File: src/rtl/seq_mult_128.sv
// -----------------------------------------------------------------------------
// seq_mult_128
//   Unsigned WIDTH x WIDTH -> 2*WIDTH sequential multiplier, radix-2^DIGIT
//   shift-and-add. Operands are captured once in LOAD after reset release,
//   one DIGIT-bit multiplier digit is accumulated per CALC clock, and the
//   final product is held in DONE until the next reset.
//
//   Optional feature macro: SEQMUL_EARLY_TERM_EN
//     defined   - leave CALC as soon as the remaining multiplier bits are zero
//     undefined - always run WIDTH/DIGIT CALC cycles (fixed latency)
//   The product value is the same in both builds.
//
// Ports
//   clk        in   1        rising-edge clock
//   reset_n    in   1        synchronous reset, active HIGH (1 = reset)
//   a          in   WIDTH    multiplicand, unsigned (sampled in LOAD only)
//   b          in   WIDTH    multiplier, unsigned (sampled in LOAD only)
//   p          out  2*WIDTH  registered product, valid while done=1
//   done       out  1        high while p holds the final product
//   state_out  out  2        FSM state: 00 LOAD, 01 CALC, 10 DONE
//   count_out  out  CW       index of the current multiplier digit
// -----------------------------------------------------------------------------
module seq_mult_128 #(
  parameter  int WIDTH = 128,
  parameter  int DIGIT = 8,
  localparam int NDIG  = WIDTH / DIGIT,
  localparam int CW    = $clog2(NDIG)
) (
  input  logic                 clk,
  input  logic                 reset_n,
  input  logic [WIDTH-1:0]     a,
  input  logic [WIDTH-1:0]     b,
  output logic [2*WIDTH-1:0]   p,
  output logic                 done,
  output logic [1:0]           state_out,
  output logic [CW-1:0]        count_out
);

  localparam int SHW = $clog2(2 * WIDTH);
  localparam logic [CW-1:0] LAST_DIGIT = CW'(NDIG - 1);

  typedef enum logic [1:0] {
    ST_LOAD = 2'b00,
    ST_CALC = 2'b01,
    ST_DONE = 2'b10
  } state_e;

  state_e               state_q, state_d;
  logic [WIDTH-1:0]     a_q, a_d;
  logic [WIDTH-1:0]     b_q, b_d;
  logic [2*WIDTH-1:0]   acc_q, acc_d;
  logic [2*WIDTH-1:0]   p_q, p_d;
  logic [CW-1:0]        count_q, count_d;
  logic                 done_q, done_d;

  // Datapath: one WIDTH x DIGIT partial product per cycle, placed at the
  // current digit position. The 2*WIDTH accumulator holds the full product,
  // so the sum can never overflow.
  logic [WIDTH+DIGIT-1:0] pp;
  logic [2*WIDTH-1:0]     pp_ext;
  logic [SHW-1:0]         shamt;
  logic [2*WIDTH-1:0]     acc_next;
  logic [WIDTH-1:0]       b_shift;
  logic                   last;

  assign pp       = {{DIGIT{1'b0}}, a_q} * {{WIDTH{1'b0}}, b_q[DIGIT-1:0]};
  assign pp_ext   = {{(WIDTH-DIGIT){1'b0}}, pp};
  assign shamt    = SHW'(count_q) * SHW'(DIGIT);
  assign acc_next = acc_q + (pp_ext << shamt);
  assign b_shift  = b_q >> DIGIT;

`ifdef SEQMUL_EARLY_TERM_EN
  // Once the unconsumed multiplier bits are all zero, further digits add
  // nothing, so the product is already final.
  assign last = (b_shift == '0) || (count_q == LAST_DIGIT);
`else
  assign last = (count_q == LAST_DIGIT);
`endif

  // NOTE: every _d signal gets a hold default before the case statement, so
  // no path through this block leaves a signal unassigned (no latches).
  always_comb begin
    state_d = state_q;
    a_d     = a_q;
    b_d     = b_q;
    acc_d   = acc_q;
    p_d     = p_q;
    count_d = count_q;
    done_d  = done_q;

    case (state_q)
      ST_LOAD: begin
        a_d     = a;
        b_d     = b;
        acc_d   = '0;
        count_d = '0;
        state_d = ST_CALC;
      end
      ST_CALC: begin
        acc_d = acc_next;
        b_d   = b_shift;
        if (last) begin
          state_d = ST_DONE;
          p_d     = acc_next;
          done_d  = 1'b1;
        end else begin
          count_d = count_q + CW'(1);
        end
      end
      ST_DONE: ;
      default: begin
        // Unreachable encoding 2'b11: recover through LOAD.
        state_d = ST_LOAD;
        done_d  = 1'b0;
      end
    endcase
  end

  // NOTE: state registers use non-blocking assignments so every flop samples
  // the pre-edge values of the others, independent of statement order.
  always_ff @(posedge clk) begin
    if (reset_n) begin
      state_q <= ST_LOAD;
      a_q     <= '0;
      b_q     <= '0;
      acc_q   <= '0;
      p_q     <= '0;
      count_q <= '0;
      done_q  <= 1'b0;
    end else begin
      state_q <= state_d;
      a_q     <= a_d;
      b_q     <= b_d;
      acc_q   <= acc_d;
      p_q     <= p_d;
      count_q <= count_d;
      done_q  <= done_d;
    end
  end

  assign p         = p_q;
  assign done      = done_q;
  assign state_out = state_q;
  assign count_out = count_q;

endmodule

File: config.mk
export PLATFORM = asap7
export DESIGN_NAME = seq_mult_128
export DESIGN_NICKNAME = d
export VERILOG_FILES = /design/src/rtl/seq_mult_128.sv
export SDC_FILE = /design/constraint.sdc
export NUM_CORES = 2
export LEC_CHECK = 0
export ABC_CLOCK_PERIOD_IN_PS = 5060
export BUFFER_PORTS_ARGS = -buffer_cell BUFx4_ASAP7_75t_R
export CAP_MARGIN = 0
export CORE_ASPECT_RATIO = 0.6
export CORE_UTILIZATION = 50
export CORNER = WC
export CTS_CLUSTER_SIZE = 16
export DETAILED_ROUTE_END_ITERATION = 16
export MAX_ROUTING_LAYER = M5
export PLACE_DENSITY_LB_ADDON = 0.1
export SLEW_MARGIN = 20
export SYNTH_ARGS = -nofsm -noshare
export SYNTH_HDL_FRONTEND = slang
export SYNTH_SLANG_ARGS = --single-unit
File: constraint.sdc
# times in ps, capacitances in fF
create_clock -name clk -period 5060 [get_ports clk]
set_clock_uncertainty 15 [all_clocks]
set_input_delay 253 -clock clk [delete_from_list [all_inputs] [get_ports clk]]
set_output_delay 253 -clock clk [all_outputs]
set_load 2 [all_outputs]
-- Word-level counts from Yosys, hierarchy flattened
Cells that the tools add are included.
- flip-flop bits (word level): 775
- input bits: 258
- output and inout port bits: 263
- word-level logic and storage cells: 33
- add/subtract/negate cells: 2
- multipliers: 1
- equal/unequal tests: 5
- shifts and indexed selects: 1
- muxes and demuxes: 8
- bitwise logic cells: 2
- reduce and logical (&&, ||, !) cells: 7
- operator list (cell ; number):
    $pmux 256 s2 ; 1
    $add 256x256->256 ; 1
    $pmux 128 s2 ; 1
    $shl 136x7->256 ; 1
    $mul 128x8->136 ; 1
    $pmux 4 s2 ; 1
    $reduce_and 2->1 ; 4
    $pmux 2 s3 ; 1
    $add 4x1->4 const B ; 1
    $eq 4x4->1 const B ; 1
    $mux 4 ; 1
    $ne 2x2->1 const B ; 2
    $eq 2x1->1 const B ; 1
    $eq 2x2->1 const B ; 1
    $logic_not 2->1 ; 1
    $mux 2 ; 1
    $not 1->1 ; 2
    $pmux 1 s2 ; 1
    $reduce_bool 2->1 ; 1
    $reduce_or 2->1 ; 1
    $mux 1 ; 1

-- Longest topological paths before layout
- depth in word-level cells: 4
- depth in mapped cells: 44
- gate-level depth less buffers: 36

-- Worst setup path after synthesis
No wires, ideal clock.
- path kind: reg-to-reg
- start: reg b_q[6]
- end: reg acc_q[250]
- library setup time: 10.5 ps
- data arrival time: 2144.1 ps
- required time: 5034.5 ps
- slack: 2890.5 ps
- stages on the path, launching flop included: 43
- path buffers: 6
- period minus slack after synthesis: 2169.5 ps
- cell sequence: DFFHQNx1 BUFx2 BUFx2 BUFx2 BUFx2 NOR2x1 FAx1 INVx1 FAx1 INVx1 FAx1 INVx1 FAx1 XOR2x2 AND4x1 AND4x1 AND2x2 AO32x1 [7 not listed] BUFx2 XOR2x2 NAND2x1 OR2x2 OA21x2 OA211x2 OAI21x1 AO21x2 AO32x1 AOI21x1 OA211x2 OA21x2 OA211x2 OR4x1 OA211x2 XOR2x2 NOR3x1 AO221x2
- longest elaborated chain between the ends: 4
- RTL lines (element ; line ; RTL):
    start, declared ; 50 ; logic [WIDTH-1:0] b_q, b_d;
    start signal, assigned ; 125 ; b_q <= '0;
    start signal, assigned ; 133 ; b_q <= b_d;
    $mul 128x8->136 ; 66 ; assign pp = {{DIGIT{1'b0}}, a_q} * {{WIDTH{1'b0}}, b_q[DIGIT-1:0]};
    $shl 136x7->256 ; 69 ; assign acc_next = acc_q + (pp_ext << shamt);
    $add 256x256->256 ; 69 ;
    $pmux 256 s2 ; 91 ; case (state_q)
    end signal, assigned ; 126 ; acc_q <= '0;
    end signal, assigned ; 134 ; acc_q <= acc_d;
    end, declared ; 51 ; logic [2*WIDTH-1:0] acc_q, acc_d;
Every way passes these cells.
A chain may end at the register's enable or synchronous reset.

-- Worst setup path after layout
- start: reg b_q[2]
- end: reg acc_q[250]
The elaborated chain is that of the path after synthesis.

==> metrics.txt <==
Core Area ~3500 µm²; maximum clock frequency approximately 0.35 GHz; M2 Routed Length 23880 µm; via-per-instance ratio 9.517; post-CTS setup buffer count 0; Detail Placement HPWL 51600 µm; placed instance count ~16000; largest net degree at the start of global routing around 100; status finished, final reports clean; Crit Path Class reg -> reg; share of layout cells above drive strength 1 0.3310; RSZ-0062 raised after global routing no; Fillers 19770; Port Buffers 520; nets@finish 16270; FF+latch count, synth between 700 and 800; Worst setup EP type flip-flop; CP required a little over 5000 ps; Reg2Reg Depth between 40 and 50; Routed WL around 63000 µm; CTS buffer count 55; Synth Net Count about 17000; Post-Syn Area between 1500 and 2000 µm²; actual slew at the worst max-slew pin approximately 270 ps; gp weighted congestion 0.8447; number of diodes 0; H-tree depth 2; Startpoint Class flip-flop; combinational share of power 0.522; Avg Cell Area, Syn 0.1118 µm²; GRT Util Overall 0.2490; Slowest cell on crit path DFFHQNx3; P_int 0.3694 mW; GRT overflow 0; Hold Path Cell Cnt 1; final setup margin between 2000 and 2500 ps; Sw Ratio 0.4052; DR WL M4 12420 µm; Slew HR 0.1639; pwr dens 371.9 nW/µm²; FF-to-FF setup slack 2170 ps; fin crit period 2890 ps; CTS tree built; Reg power frac 0.256; FP Rows around 170; pre-CTS WS 2304 ps; sw power roughly 0.27 mW; detailed-route DRC error count 0; uppermost layer routed M5; Boundary Pins 521; CTS Sinks 775; Worst-path clk slew ~24 ps; Die Width ~80 µm; DRT iter0 DRCs 4626; Initial Util 0.5038; clock group share of total power 0.222; most frequent CP cell OA211x2; Syn Inst Count 15550; setup_tns 0 ps; # setup viols final 0; max incr delay on CP 186 ps; Worst Path Arrival 3007 ps; Final Non-Filler Cells 15880; Final Hold Vio Count 0; Final Cycle Share 0.5712; Routed Antenna Nets 0; max-slew violation count 0; CTS Root Cell BUFx16f; max-cap violations 0; Synth Flop Type DFFHQNx1; post-cts sizing count 0; worst hold path class reg -> reg; first-pass GRT wire length 86030 µm; most common cell in the synthesized netlist INVx1; Synth area leaders DFFHQNx1 (13%), FAx1 (8.9%), NOR2x1 (7.4%), AND2x2 (5.8%), NAND2x1 (5.7%); Hold WS 63.18 ps; Worst-Skew Late Latency 164 ps; number of global-route vias before repair around 120k; Ys Warns 1; hold_buf cts 0; DR pass1 iterations 5; die height about 48 µm; Max IR drop VDD 543.3 µV; Syn-to-layout area delta 2.219%; leakage 23770 nW; via count 151100; Post-synth ARST share 0; post-synth top area cell DFFHQNx1; Clock Tree Buf Depth 3; Synth top cells by count INVx1 (1968), NOR2x1 (1466), AND2x2 (1146); die area 3725 µm²; wire per inst 3.938 µm; peak fanout along the critical path 46; post-synthesis sequential area ratio 0.1300; count of cell types in the netlist 62; Synth top area share 0.1300; M3 wire length 25310 µm
[cell usage in the layout, fill, tap and decap left out, types with 43 or more instances in the layout]
cell         n
AND2x2    1146
AND3x1     514
AND4x1     346
AND5x1      70
AO211x2     63
AO21x1     919
AO221x1    154
AO22x1      45
AO31x2      55
AO32x1      62
AOI211x1   214
AOI21x1    296
AOI221x1    62
AOI22x1     43
BUFx2      137
BUFx24      50
BUFx4      519
BUFx5       47
DFFHQNx1   761
FAx1       754
INVx1     1962
MAJx2      214
NAND2x1   1130
NAND3x1     58
NOR2x1    1466
NOR3x1      77
OA211x2    581
OA21x2     690
OA22x2     109
OA31x2      70
OAI21x1    335
OAI22x1    248
OR2x2      388
OR3x1      414
OR4x1      230
OR5x1       63
XNOR2x2    529
XOR2x2     265
[power by group through the flow]
stage / Clock (mW) / Sequential (mW) / Combinational, mW
after detailed placement: 0 / 0.173 / 0.333
after global routing: 0.153 / 0.170 / 0.350
final: 0.147 / 0.169 / 0.345
after CTS: 0.148 / 0.169 / 0.334
after floorplan: 0 / 0.163 / 0.283
after global placement: 0 / 0.174 / 0.332
[worst paths after layout]
kind               from         end
max reg2reg      b_q[2]  acc_q[250]
max              b_q[2]  acc_q[250]
min reg2reg  acc_q[242]  acc_q[242]
min          acc_q[242]  acc_q[242]
[layer usage]
layer	GRT usage	vias up
M1	-	50590
M2	0.4947	84040
M3	0.3228	15350
M4	0.1129	1152
M5	0.01458	0
M6	-	0
M7	-	-
[through the flow]
step                        util  instance area, µm²  total power [mW]
final                     0.5149                1777            0.6610
after global routing      0.5149                1777            0.6728
after CTS                 0.5132                1771            0.6513
after detailed placement  0.5053                1744            0.5061
after global placement    0.5050                1743            0.5059
after floorplan                -                1739            0.4462
[critical path: cells and delay by family (launching register included)]
| kind | cells | cell delay [ps] |
|---|---|---|
| fa+ha+maj | 4 | 350 |
| simple gates | 12 | 572 |
| buf+inv | 10 | 644 |
| compound gates | 12 | 735 |
| xor+xnor | 3 | 200 |
| flops | 1 | 186 |
[area by class of cell]
| class | instances | area [µm²] | share of cell area |
|---|---|---|---|
| Inverter | 1968 | 86.34 | 0.04858 |
| Clock buffer | 78 | 25.33 | 0.01425 |
| Multi-Input combinational cell | 11720 | 1344 | 0.7564 |
| Timing Repair Buffer | 744 | 75.71 | 0.04260 |
| Clock inverter | 6 | 1.881 | 0.001058 |
| Sequential cell | 775 | 226.4 | 0.1274 |
| Tap cell | 591 | 17.23 | 0.009697 |
[sequential cells by signal, indices dropped and copies added (netlist names)]
signal	count
acc_q	256
p	256
a_q	128
b_q	128
count_out	4
state_out	2
done	1
[cells by family after synthesis]
family | count (synthesis) | share of synthesized area
buf+inv | 3057 | 0.09682
compound gates | 4013 | 0.2822
fa+ha+maj | 968 | 0.1047
simple gates | 5938 | 0.3126
flops | 775 | 0.1300
xor+xnor | 799 | 0.07375
Note: power is estimated with default switching activity, not from simulation.
